===== config.mk =====
export PLATFORM = asap7
export DESIGN_NAME = voice_allocator
export DESIGN_NICKNAME = d
export VERILOG_FILES = /design/src/rtl/voice_allocator.sv
export SDC_FILE = /design/constraint.sdc
export NUM_CORES = 1
export LEC_CHECK = 0
export ABC_AREA = 1
export BUFFER_PORTS_ARGS = -buffer_cell BUFx4_ASAP7_75t_R
export CAP_MARGIN = 10
export CELL_PAD_IN_SITES_DETAIL_PLACEMENT = 1
export CELL_PAD_IN_SITES_GLOBAL_PLACEMENT = 2
export CORE_MARGIN = 1
export CORE_UTILIZATION = 40
export CORNER = WC
export CTS_CLUSTER_SIZE = 24
export DETAILED_ROUTE_END_ITERATION = 8
export PLACE_DENSITY = 0.95
export SYNTH_ARGS = -nofsm -noshare
export SYNTH_HDL_FRONTEND = slang
export SYNTH_SLANG_ARGS = --single-unit

===== constraint.sdc =====
# times in ps, capacitances in fF
create_clock -name clk_in -period 1460 [get_ports clk_in]
set_input_delay 146 -clock clk_in [delete_from_list [all_inputs] [get_ports clk_in]]
set_output_delay 146 -clock clk_in [all_outputs]
set_load 1 [all_outputs]

===== src/rtl/voice_allocator.sv =====
// Polyphonic voice allocator: turns key press/release edges into per-voice
// phase increment, gate and retrigger controls. Free voices are taken lowest
// index first; when all are gated the least-recently-assigned voice is stolen.
module voice_allocator #(
  parameter int unsigned NUM_VOICES = 4
) (
  input  logic                     clk_in,
  input  logic                     rst_in,
  input  logic [15:0]              keys_in,
  output logic [NUM_VOICES*24-1:0] voice_phase_inc_out,
  output logic [NUM_VOICES-1:0]    voice_gate_out,
  output logic [NUM_VOICES-1:0]    voice_trig_out,
  output logic [NUM_VOICES*4-1:0]  voice_key_out
);

  localparam int unsigned NUM_KEYS   = 16;
  localparam int unsigned PHASE_BITS = 24;
  localparam int unsigned RANK_BITS  = 3;

  typedef enum logic {StIdle, StServe} state_e;

  // Key index to oscillator phase increment, G5 down to E4.
  function automatic logic [PHASE_BITS-1:0] key_inc(input logic [3:0] key);
    logic [PHASE_BITS-1:0] inc;
    case (key)
      4'd0:    inc = 24'h010B9A;
      4'd1:    inc = 24'h00FC63;
      4'd2:    inc = 24'h00EE69;
      4'd3:    inc = 24'h00E107;
      4'd4:    inc = 24'h00D465;
      4'd5:    inc = 24'h00C87A;
      4'd6:    inc = 24'h00BD3A;
      4'd7:    inc = 24'h00B29A;
      4'd8:    inc = 24'h00A894;
      4'd9:    inc = 24'h009F1E;
      4'd10:   inc = 24'h009630;
      4'd11:   inc = 24'h008DC1;
      4'd12:   inc = 24'h0085CD;
      4'd13:   inc = 24'h007E4A;
      4'd14:   inc = 24'h007734;
      default: inc = 24'h007084;
    endcase
    return inc;
  endfunction

  state_e                  state_q;
  logic [NUM_KEYS-1:0]     keys_q;
  logic [NUM_KEYS-1:0]     press_pend_q, press_pend_d;
  logic [NUM_KEYS-1:0]     rel_pend_q, rel_pend_d;
  logic [NUM_VOICES-1:0]   gate_q;
  logic [NUM_VOICES-1:0]   trig_q;
  logic [3:0]              key_q  [NUM_VOICES];
  logic [PHASE_BITS-1:0]   inc_q  [NUM_VOICES];
  logic [RANK_BITS-1:0]    rank_q [NUM_VOICES];

  logic [NUM_KEYS-1:0]     rise, fall;
  logic [NUM_KEYS-1:0]     rel_oh, press_oh, ev_oh;
  logic [NUM_KEYS-1:0]     proc_rel, proc_press;
  logic [NUM_KEYS-1:0]     press_kept, rel_kept, drop;
  logic                    ev_valid, ev_rel;
  logic [3:0]              ev_key;
  logic [NUM_VOICES-1:0]   free, free_oh, steal_oh, sel_oh, rel_match;
  logic [RANK_BITS-1:0]    sel_rank;

  // Edge detection, event arbitration and voice selection.
  always_comb begin
    rise = keys_in & ~keys_q;
    fall = ~keys_in & keys_q;

    // Isolate lowest set bit of each pending mask.
    rel_oh   = rel_pend_q & (~rel_pend_q + 16'd1);
    press_oh = press_pend_q & (~press_pend_q + 16'd1);

    ev_valid = (state_q == StServe) && ((|rel_pend_q) || (|press_pend_q));
    ev_rel   = |rel_pend_q;
    ev_oh    = ev_rel ? rel_oh : press_oh;

    ev_key = '0;
    for (int i = 0; i < NUM_KEYS; i++) begin
      if (ev_oh[i]) ev_key = 4'(i);
    end

    proc_rel   = (ev_valid && ev_rel)  ? rel_oh   : '0;
    proc_press = (ev_valid && !ev_rel) ? press_oh : '0;

    // A release that arrives before its press was served cancels the note.
    press_kept   = press_pend_q & ~proc_press;
    rel_kept     = rel_pend_q & ~proc_rel;
    drop         = fall & press_kept;
    press_pend_d = (press_kept & ~drop) | rise;
    rel_pend_d   = rel_kept | (fall & ~drop);

    free    = ~gate_q;
    free_oh = free & (~free + 1'b1);

    steal_oh  = '0;
    rel_match = '0;
    for (int v = 0; v < NUM_VOICES; v++) begin
      if (rank_q[v] == RANK_BITS'(NUM_VOICES - 1)) steal_oh[v] = 1'b1;
      rel_match[v] = gate_q[v] && (key_q[v] == ev_key);
    end

    sel_oh = (|free) ? free_oh : steal_oh;

    sel_rank = '0;
    for (int v = 0; v < NUM_VOICES; v++) begin
      if (sel_oh[v]) sel_rank = rank_q[v];
    end
  end

  // Control FSM with all voice state and outputs registered.
  always_ff @(posedge clk_in) begin
    if (rst_in) begin
      state_q      <= StIdle;
      keys_q       <= '0;
      press_pend_q <= '0;
      rel_pend_q   <= '0;
      gate_q       <= '0;
      trig_q       <= '0;
      for (int v = 0; v < NUM_VOICES; v++) begin
        key_q[v]  <= '0;
        inc_q[v]  <= '0;
        rank_q[v] <= RANK_BITS'(v);
      end
    end else begin
      keys_q       <= keys_in;
      press_pend_q <= press_pend_d;
      rel_pend_q   <= rel_pend_d;
      trig_q       <= '0;
      state_q      <= ((|press_pend_d) || (|rel_pend_d)) ? StServe : StIdle;

      if (ev_valid) begin
        if (ev_rel) begin
          // Key and increment are kept so the envelope release can play out.
          gate_q <= gate_q & ~rel_match;
        end else begin
          gate_q <= gate_q | sel_oh;
          trig_q <= sel_oh;
          for (int v = 0; v < NUM_VOICES; v++) begin
            if (sel_oh[v]) begin
              key_q[v]  <= ev_key;
              inc_q[v]  <= key_inc(ev_key);
              rank_q[v] <= '0;
            end else if (rank_q[v] < sel_rank) begin
              rank_q[v] <= rank_q[v] + 1'b1;
            end
          end
        end
      end
    end
  end

  // Flatten per-voice registers onto the output buses.
  always_comb begin
    voice_phase_inc_out = '0;
    voice_key_out       = '0;
    for (int v = 0; v < NUM_VOICES; v++) begin
      voice_phase_inc_out[v*PHASE_BITS +: PHASE_BITS] = inc_q[v];
      voice_key_out[v*4 +: 4]                         = key_q[v];
    end
  end

  assign voice_gate_out = gate_q;
  assign voice_trig_out = trig_q;

endmodule


==> results of run 1 <==
-- flip-flops by register name, summed over array words and instances, names as in the netlist --
register and flops:
voice_gate_out 4, rank_q 12, voice_trig_out 4, state_q 1, key_q 16, keys_q 16
rel_pend_q 16, inc_q 68, press_pend_q 16
-- report_power, final --
| group | leakage [nW] | internal [W] | switching (W) |
|---|---|---|---|
| Clock | 117 | 0.0000564 | 0.0000428 |
| Sequential | 403 | 0.000105 | 0.00000408 |
| Combinational | 1600 | 0.0000411 | 0.0000851 |
-- layout by cell type, fill, tap and decap left out, types with 7 or more instances in the layout --
cell type	count
AOI22x1	8
OA21x2	25
BUFx10	17
BUFx2	7
NAND3x1	25
AND3x1	22
INVx1	203
NOR2x1	152
DFFHQNx1	153
AOI21x1	84
AO21x1	19
NAND2x2	15
TIELOx1	28
NAND2x1	201
BUFx4	110
AND2x2	51
NOR2x2	7
AO32x1	16
OAI21x1	129
XOR2x2	19
INVx6	7
OR3x1	12
NOR3x1	8
-- per-layer routing --
metal | vias up | wire length [um] | track usage [%]
M5 | 0 | 82 | 2.14
M1 | 4038 | - | -
M6 | 0 | 0 | 0
M7 | - | 0 | 0
M2 | 5542 | 1360 | 22.0
M4 | 82 | 259 | 2.41
M3 | 411 | 1590 | 18.7
-- worst reg2reg max path, stage delays in order, from the launching register on --
cell,delay (ps)
DFFHQNx1,107
NAND2x2,50
NOR2x1,52
NAND2x1,49
NOR2x1,40
AND3x1,78
NAND2x1,88
NOR2x1,87
AND2x2,72
INVx1,120
OAI21x1,61
OAI21x1,29
-- path summary, 6_finish.rpt --
| check | from | endpoint | depth (start not counted) |
|---|---|---|---|
| setup reg to reg | rel_pend_q[1] | rank_q[3][1] | 11 |
| setup / recovery | rel_pend_q[1] | rank_q[3][1] | 11 |
| hold reg to reg | inc_q[3][15] | inc_q[3][15] | 1 |
| hold / removal | keys_in[6] | keys_q[6] | 2 |
-- area by class of cell --
class | instances | share of cell area [%]
inverters | 207 | 5.69
tie cells | 28 | 0.757
multi-input cells | 813 | 52.5
well taps | 140 | 2.52
flip-flops and latches | 153 | 27.6
repair buffers | 115 | 7.15
clock inverters | 10 | 0.974
clock buffers | 22 | 2.87
-- logic make-up (layout without fill, tap and decap cells) --
| family | Yosys count | in the layout | synth area share [%] |
|---|---|---|---|
| AO/OA/AOI/OAI | 291 | 291 | 23.1 |
| XOR/XNOR | 21 | 21 | 2.31 |
| buffers and inverters | 295 | 354 | 11.1 |
| flip-flops | 153 | 153 | 30.6 |
| other | 1 | 28 | 0.0300 |
| AND/OR/NAND/NOR | 501 | 501 | 32.8 |
-- metrics by stage --
| stage | utilization (%) | cells |
|---|---|---|
| floorplan | - | 1289 |
| global placement | 43.3 | 1456 |
| detailed placement | 43.3 | 1456 |
| CTS | 45.0 | 1488 |
| global route | 45.0 | 1488 |
| finish | 45.0 | 1488 |
==> impl_metrics.toml, run 1 <==
[clock_tree]
cts_resized = 0
cts_root_buf = "BUFx4"
hold_buffers = 0
cts_htree_levels = 4
clockBufferDepth = 2
cts_setup_buffers = 0
cts_sinks = 153
cts_buffers = 17
path_clk_slew_ps = 25
clock_latency_ps = 130
cts_tree = "done"

[setup_path]
crit_chain = "NAND2x2 -> NOR2x1 -> NAND2x1 -> NOR2x1 -> AND3x1 -> NAND2x1 -> NOR2x1 -> AND2x2 -> INVx1 -> OAI21x1 -> OAI21x1"
endpoint_kind = "flip-flop"
worst-setup-path-type = "reg2reg"
crit_top_cell = "NOR2x1"
slowest_stage = "INVx1"
regToRegSetupSlack_ps = 600
crit_family = "simple AND/OR/NAND/NOR gates"
required_ps = 1563
crit_fanout = 13
worst-path-buf-inv = 1
crit_path_start_kind = "flip-flop"
crit_path_max_incr_delay_ps = 120
cp.arrival_ps = 963

[global_routing]
grt_usage_pct = 9.32
grt_first_pass_wirelength_mm = 5.14
grt_pass1_vias = 9614
overflow = 0
grt_max_degree = 25

[logic_synthesis]
synth_seq_area_share_pct = 30.6
synth_cell_types = 36
synthTopCellsByArea = "DFFHQNx1, NAND2x1, OAI21x1, NOR2x1, AOI21x1"
synth_top_area_share_pct = 30.6
synth_area_per_cell_sq_um = 0.115
syn-instance-count = 1262
yosysWarnings = 1
synth_seq_cells = 153
netlist_area_sq_um = 146
yosysTopAreaCell = "DFFHQNx1"
async_flop_share_pct = 0
yosysMostFrequentCell = "INVx1"
ys_top_cells_by_count = "INVx1, NAND2x1, DFFHQNx1, NOR2x1, OAI21x1"
synth_flop_cell = "DFFHQNx1"

[sta]
drv_slew = 0
fmax_mhz = 1160
rsz0062_at_grt = "no"
setup_viol = 0
hold_slack_ps = 60.7
min_period_over_period_pct = 58.9
period_minus_slack_ps = 860
fin_worst_skew_ps = 9.77
fin_setup_tns_ps = 0
worst_pin_slew_ps = 261
final.setup.worst_slack_ps = 600
slew_headroom_pct = 18.5
finalHoldViolations = 0

[cells_and_area]
diodes = 0
drive_gt1_share_pct = 20.5
fillers = 2394
final_nets = 1353
area_growth_syn_to_layout_pct = 11.0
multiInputGateArea_sq_um = 84.8
finalInstanceArea_sq_um = 162
regArea_sq_um = 44.6

[power]
powerDensity_nw_per_um2 = 2080
p_leak_nw = 2120
peakVddDrop_mv = 0.877
power_w = 0.000336

[detailed_routing]
vias = 10073
postRouteAntennaNets = 0
drt-total-wl_mm = 3.30
drcViolationCount = 0
vias_per_cell = 6.77
drt_iter0_drc = 133
wire_per_inst_um = 2.21
firstDrtPassIters = 3

[hold_path]
hp-class = "in2reg"

[floorplan]
rows = 70
core_sq_um = 359
die_w_um = 21.1
die_y_um = 21.1
fp.dieArea_sq_um = 445
io_pins = 138
initial_utilization_pct = 40.6

[placement]
gp_congestion = 0.586
place_ws_ps = 610
io_buffers = 109
hpwl_mm = 2.69
place_area_sq_um = 156

[status]
status = "finished clean"

[flow_run]
maxCapViolCount = 0
(Power assumes the default switching activity.)
==> inputs of run 2 (changes only) <==
- CORE_UTILIZATION: 40 -> 38
- PLACE_DENSITY: 0.95 -> 0.91
- clock period: 1460 -> 890 ps (I/O delays scaled with it)
==> impl_metrics.toml, run 2 (same netlist as run 1, synthesis figures left out) <==
[cells_and_area]
diodes = 0
largest_reg_flops = 68
final_cell_mix = "INVx1, NAND2x1, DFFHQNx1, NOR2x1, OAI21x1"
area_growth_syn_to_layout_pct = 12.6
regMostFlops = "inc_q"
final_nets = 1383
final_common_cell = "INVx1"
fillers = 2531
drive_gt1_share_pct = 22.2
finalInstanceArea_sq_um = 164

[sta]
slew_headroom_pct = 24.6
fin_setup_tns_ps = 0
min_period_over_period_pct = 89.9
final.setup.worst_slack_ps = 90.1
drv_slew = 0
rsz0062_at_grt = "no"
worst_pin_slew_ps = 241
setup_viol = 0
fin_worst_skew_ps = 12.6
fmax_mhz = 1250
period_minus_slack_ps = 800
finalHoldViolations = 0

[detailed_routing]
vias_per_cell = 6.72
drt_iter0_drc = 148
wire_per_inst_um = 2.25
dr_wl_m4_um = 249
drt-total-wl_mm = 3.42
wl_m3_mm = 1.69
m2_length_mm = 1.41
drcViolationCount = 0
vias = 10226
firstDrtPassIters = 4
postRouteAntennaNets = 0

[setup_path]
regToRegSetupSlack_ps = 90
crit_fanout = 18
slowest_stage = "DFFHQNx1"
crit_path_max_incr_delay_ps = 108
crit_chain = "NAND2x2 -> NOR2x2 -> NAND2x2 -> NOR2x2 -> NAND2x1 -> NAND2x1 -> NAND2x1 -> NOR2x1 -> NAND2x2 -> OAI21x1 -> INVx2 -> AOI22x1 -> OAI21x1"
cp.arrival_ps = 901
worst-setup-path-type = "reg2reg"
crit_path_start_kind = "flip-flop"
worst-path-buf-inv = 1
crit_family = "simple AND/OR/NAND/NOR gates"
endpoint_kind = "flip-flop"
required_ps = 991

[global_routing]
grt_max_degree = 30
m2_usage_pct = 21.5
busiest_layer = "M2"
grtUsagem3_pct = 18.6
grt_first_pass_wirelength_mm = 5.27
use_m4_pct = 2.20
overflow = 0
grt_pass1_vias = 9638
grt_usage_pct = 9.14

[floorplan]
rows = 72
fp.dieArea_sq_um = 466
die_y_um = 21.6
core_sq_um = 380
die_w_um = 21.6
io_pins = 138
initial_utilization_pct = 38.3

[power]
internal_power_w = 0.000339
p_leak_nw = 2160
powerDensity_nw_per_um2 = 3380
p_sw_share_pct = 38.5
peakVddDrop_mv = 1.39
pwr-share-comb_pct = 38.2
p_sw_w = 0.000214
p_seq_share_pct = 32.2
p_clk_share_pct = 29.7

[clock_tree]
cts_root_buf = "BUFx4"
cts_sinks = 153
cts_buffers = 17
cts_htree_levels = 4
cts_resized = 0
clockBufferDepth = 2
cts_tree = "done"
clock_latency_ps = 133
hold_buffers = 13
path_clk_slew_ps = 25
cts_setup_buffers = 0

[placement]
gp_congestion = 0.594
hpwl_mm = 2.79
io_buffers = 109
place_area_sq_um = 157
place_ws_ps = 106

[flow_run]
maxCapViolCount = 0

[hold_path]
hp-class = "in2reg"

[status]
status = "finished clean"
run 2: changes by cell type in the layout (fill, tap and decap cells not counted), moves of 2 or more:
cell and change:
INVx6 -4, BUFx10 +2, BUFx2 +25, BUFx3 +4
run 2: path summary, 6_finish.rpt:
| kind | endpoint | cells after the start | startpoint |
|---|---|---|---|
| worst max register to register | inc_q[0][14] | 13 | rel_pend_q[1] |
| worst max-delay path | inc_q[0][14] | 13 | rel_pend_q[1] |
| worst min register to register | inc_q[3][15] | 1 | inc_q[3][15] |
| worst min-delay path | keys_q[9] | 3 | keys_in[9] |
run 2: per-stage QoR:
| stage | utilization, % | power, W | hold WS [ps] | instances |
|---|---|---|---|---|
| floorplan | - | 0.000366 | 75.1 | 1289 |
| CTS | 43.1 | 0.000559 | 0.841 | 1518 |
| detailed placement | 41.2 | 0.000396 | 83.5 | 1474 |
| global route | 43.2 | 0.000574 | 18.7 | 1521 |
| finish | 43.2 | 0.000555 | 28.9 | 1521 |
| global placement | 41.2 | 0.000394 | 82.6 | 1474 |
run 2: routing by layer:
layer | vias to the layer above | share of wire [%]
M7 | - | 0
M1 | 4097 | -
M3 | 403 | 49
M5 | 0 | 2.1
M2 | 5651 | 41
M6 | 0 | 0
M4 | 75 | 7.3
run 2: tightest hold or removal path, stage by stage:
cell,delay (ps)
BUFx2,23
BUFx4,39
AND2x2,31
run 2: final cells by class:
cell class              instances  area [sq um]  area share, %
well taps                     144          4.20           2.56
multi-input cells             813          84.8           51.7
inverters                     207          9.20           5.60
clock inverters                 7          1.18          0.719
tie cells                      28          1.22          0.746
clock buffers                  24          5.09           3.10
flip-flops and latches        153          44.6           27.2
repair buffers                145          13.8           8.41
run 2: power by group through the flow:
| stage | Sequential (W) | Combinational [W] | Clock (W) |
|---|---|---|---|
| 2_1_floorplan | 0.000182 | 0.000184 | 0 |
| 3_3_place_gp | 0.000184 | 0.000210 | 0 |
| 3_5_place_dp | 0.000184 | 0.000212 | 0 |
| 4_1_cts | 0.000179 | 0.000213 | 0.000167 |
| 5_1_grt | 0.000179 | 0.000224 | 0.000172 |
| 6_report | 0.000179 | 0.000212 | 0.000165 |
==> inputs of run 3 (changes only) <==
- ABC_AREA: 1 -> default
- CORE_UTILIZATION: 38 -> 37
- PLACE_DENSITY: 0.91 -> 0.9
==> impl_metrics.toml, run 3 <==
[status]
status = "finished clean"

[power]
p_clk_share_pct = 32.8
internal_power_w = 0.000317
peakVddDrop_mv = 1.37
p_sw_share_pct = 33.6
p_leak_nw = 1990
powerDensity_nw_per_um2 = 3400
p_sw_w = 0.000162
pwr-share-comb_pct = 29.6
p_seq_share_pct = 37.6

[logic_synthesis]
ys_top_cells_by_count = "INVx1, DFFHQNx1, AO21x1, NOR2x1, BUFx2"
synthTopCellsByArea = "DFFHQNx1, AO21x1, INVx1, NOR2x1, AND2x2"
yosysWarnings = 1
netlist_area_sq_um = 124
async_flop_share_pct = 0
synth_flop_cell = "DFFHQNx1"
synth_seq_cells = 153
synth_top_area_share_pct = 36.0
synth_cell_types = 48
syn-instance-count = 1056
synth_area_per_cell_sq_um = 0.117
yosysTopAreaCell = "DFFHQNx1"
synth_seq_area_share_pct = 36.0
yosysMostFrequentCell = "INVx1"

[setup_path]
r2r_cells = 9
crit_path_start_kind = "flip-flop"
crit_path_max_incr_delay_ps = 118
cp-startpoint = "press_pend_q[0]"
slowest_stage = "DFFHQNx1"
required_ps = 1009
endpoint_kind = "flip-flop"
reg2reg_to = "inc_q[1][12]"
regToRegSetupSlack_ps = 139
worst-setup-path-type = "reg2reg"
crit_fanout = 16
cp.arrival_ps = 869
crit_end = "inc_q[1][12]"
r2r_start = "press_pend_q[0]"
crit_chain = "AND4x2 -> AND3x1 -> AO32x1 -> AO221x1 -> OR4x1 -> INVx1 -> OA211x2 -> OA22x2 -> AO21x2"

[floorplan]
die_y_um = 20.3
rows = 67
io_pins = 138
initial_utilization_pct = 37.5
core_sq_um = 330
die_w_um = 20.3
fp.dieArea_sq_um = 412

[sta]
rsz0062_at_grt = "no"
finalHoldViolations = 0
worst_pin_slew_ps = 257
fin_worst_skew_ps = 12.0
slew_headroom_pct = 19.6
final.setup.worst_slack_ps = 139
period_minus_slack_ps = 751
fmax_mhz = 1330
drv_slew = 0
setup_viol = 0
min_period_over_period_pct = 84.4
fin_setup_tns_ps = 0

[cells_and_area]
area_growth_syn_to_layout_pct = 14.3
final_cell_mix = "INVx1, DFFHQNx1, AO21x1, BUFx4, NOR2x1"
drive_gt1_share_pct = 29.4
final_common_cell = "INVx1"
largest_reg_flops = 68
regMostFlops = "inc_q"
final_nets = 1163
finalInstanceArea_sq_um = 141
diodes = 0

[global_routing]
grt_usage_pct = 9.07
grt_first_pass_wirelength_mm = 4.72
grt_max_degree = 55
overflow = 0
grt_pass1_vias = 8626

[placement]
hpwl_mm = 2.29
place_area_sq_um = 134
place_ws_ps = 157
gp_congestion = 0.585
io_buffers = 109

[detailed_routing]
postRouteAntennaNets = 0
vias_per_cell = 7.25
wire_per_inst_um = 2.42
drt-total-wl_mm = 3.13
drcViolationCount = 0
drt_iter0_drc = 250
firstDrtPassIters = 4
vias = 9363

[flow_run]
maxCapViolCount = 0

[clock_tree]
cts_sinks = 153
cts_resized = 0
clock_latency_ps = 128
path_clk_slew_ps = 26
cts_htree_levels = 4
clockBufferDepth = 2
cts_root_buf = "BUFx4"
cts_buffers = 17
cts_tree = "done"

[hold_path]
min_from = "keys_in[7]"
hp-class = "in2reg"
## run 3: changes by cell type after synthesis, moves of 19 or more
cell	previous run	this run
AND3x1	22	53
AND4x1	2	28
AO21x1	19	111
AOI21x1	84	27
NAND2x1	201	24
NOR2x1	152	70
OAI21x1	129	12
OR3x1	12	57
XOR2x2	19	0
## run 3: kinds of logic after synthesis
logic type,synth area share (%)
other,0.0353
and+or+nand+nor,26.4
DFF,36.0
buffers and inverters,11.9
AOI/OAI and AO/OA,21.9
xor gates and xnor gates,2.47
adders and majority gates,1.17
## run 3: timing repair
item | in CTS | in global routing
setup buffers | 0 | 0
hold buffers | 0 | 6
hold endpoints to repair | 0 | 6
## run 3: area by class of cell
cell class | instances | area (sq um)
tie | 28 | 1.22
clock inverter | 13 | 2.65
inverter | 196 | 8.59
multi-input combinational | 627 | 64.4
clock buffer | 19 | 4.01
timing repair buffer | 122 | 12.1
sequential | 153 | 44.6
tap | 134 | 3.91
fill | 2180 | 189
## run 3: how the worst min path moves through the flow
| stage | to | slack (ps) | cells past startpoint |
|---|---|---|---|
| floorplan | inc_q[2][6] | 76 | 1 |
| global placement | key_q[2][1] | 81 | 1 |
| detailed placement | key_q[2][1] | 82 | 1 |
| CTS | keys_q[12] | 2 | 2 |
| global route | keys_q[7] | 0.2 | 2 |
| finish | keys_q[7] | 7 | 2 |
## run 3: power by group through the flow
stage | combinational (W) | sequential (W) | clock [W]
2_1_floorplan | 0.000122 | 0.000184 | 0
3_3_place_gp | 0.000140 | 0.000186 | 0
3_5_place_dp | 0.000141 | 0.000186 | 0
4_1_cts | 0.000141 | 0.000181 | 0.000159
5_1_grt | 0.000149 | 0.000181 | 0.000165
6_report | 0.000142 | 0.000181 | 0.000158
## run 3: metal layers
| metal | track usage [%] | wire (um) | vias up | share of wire [%] |
|---|---|---|---|---|
| M1 | - | - | 3635 | - |
| M2 | 21.2 | 1280 | 5152 | 41 |
| M3 | 18.6 | 1530 | 487 | 49 |
| M4 | 1.96 | 228 | 89 | 7.3 |
| M5 | 2.19 | 87 | 0 | 2.8 |
| M6 | 0 | 0 | 0 | 0 |
| M7 | 0 | 0 | - | 0 |
## run 3: worst max-delay path: cells and delay by family, from the launching register on
kind	cells	cell delay, ps
AO/OA/AOI/OAI	5	270
AND/OR/NAND/NOR	3	267
flip-flops	1	118
buffers and inverters	1	86
## run 3: metrics by stage
step	hold slack, ps	total power [W]	utilization [%]	cells
after floorplan	75.8	0.000306	-	1083
after global placement	81.1	0.000326	40.7	1254
after detailed placement	81.7	0.000327	40.7	1254
after CTS	1.88	0.000481	42.7	1286
after global routing	0.180	0.000495	42.9	1292
final	7.44	0.000481	42.9	1292
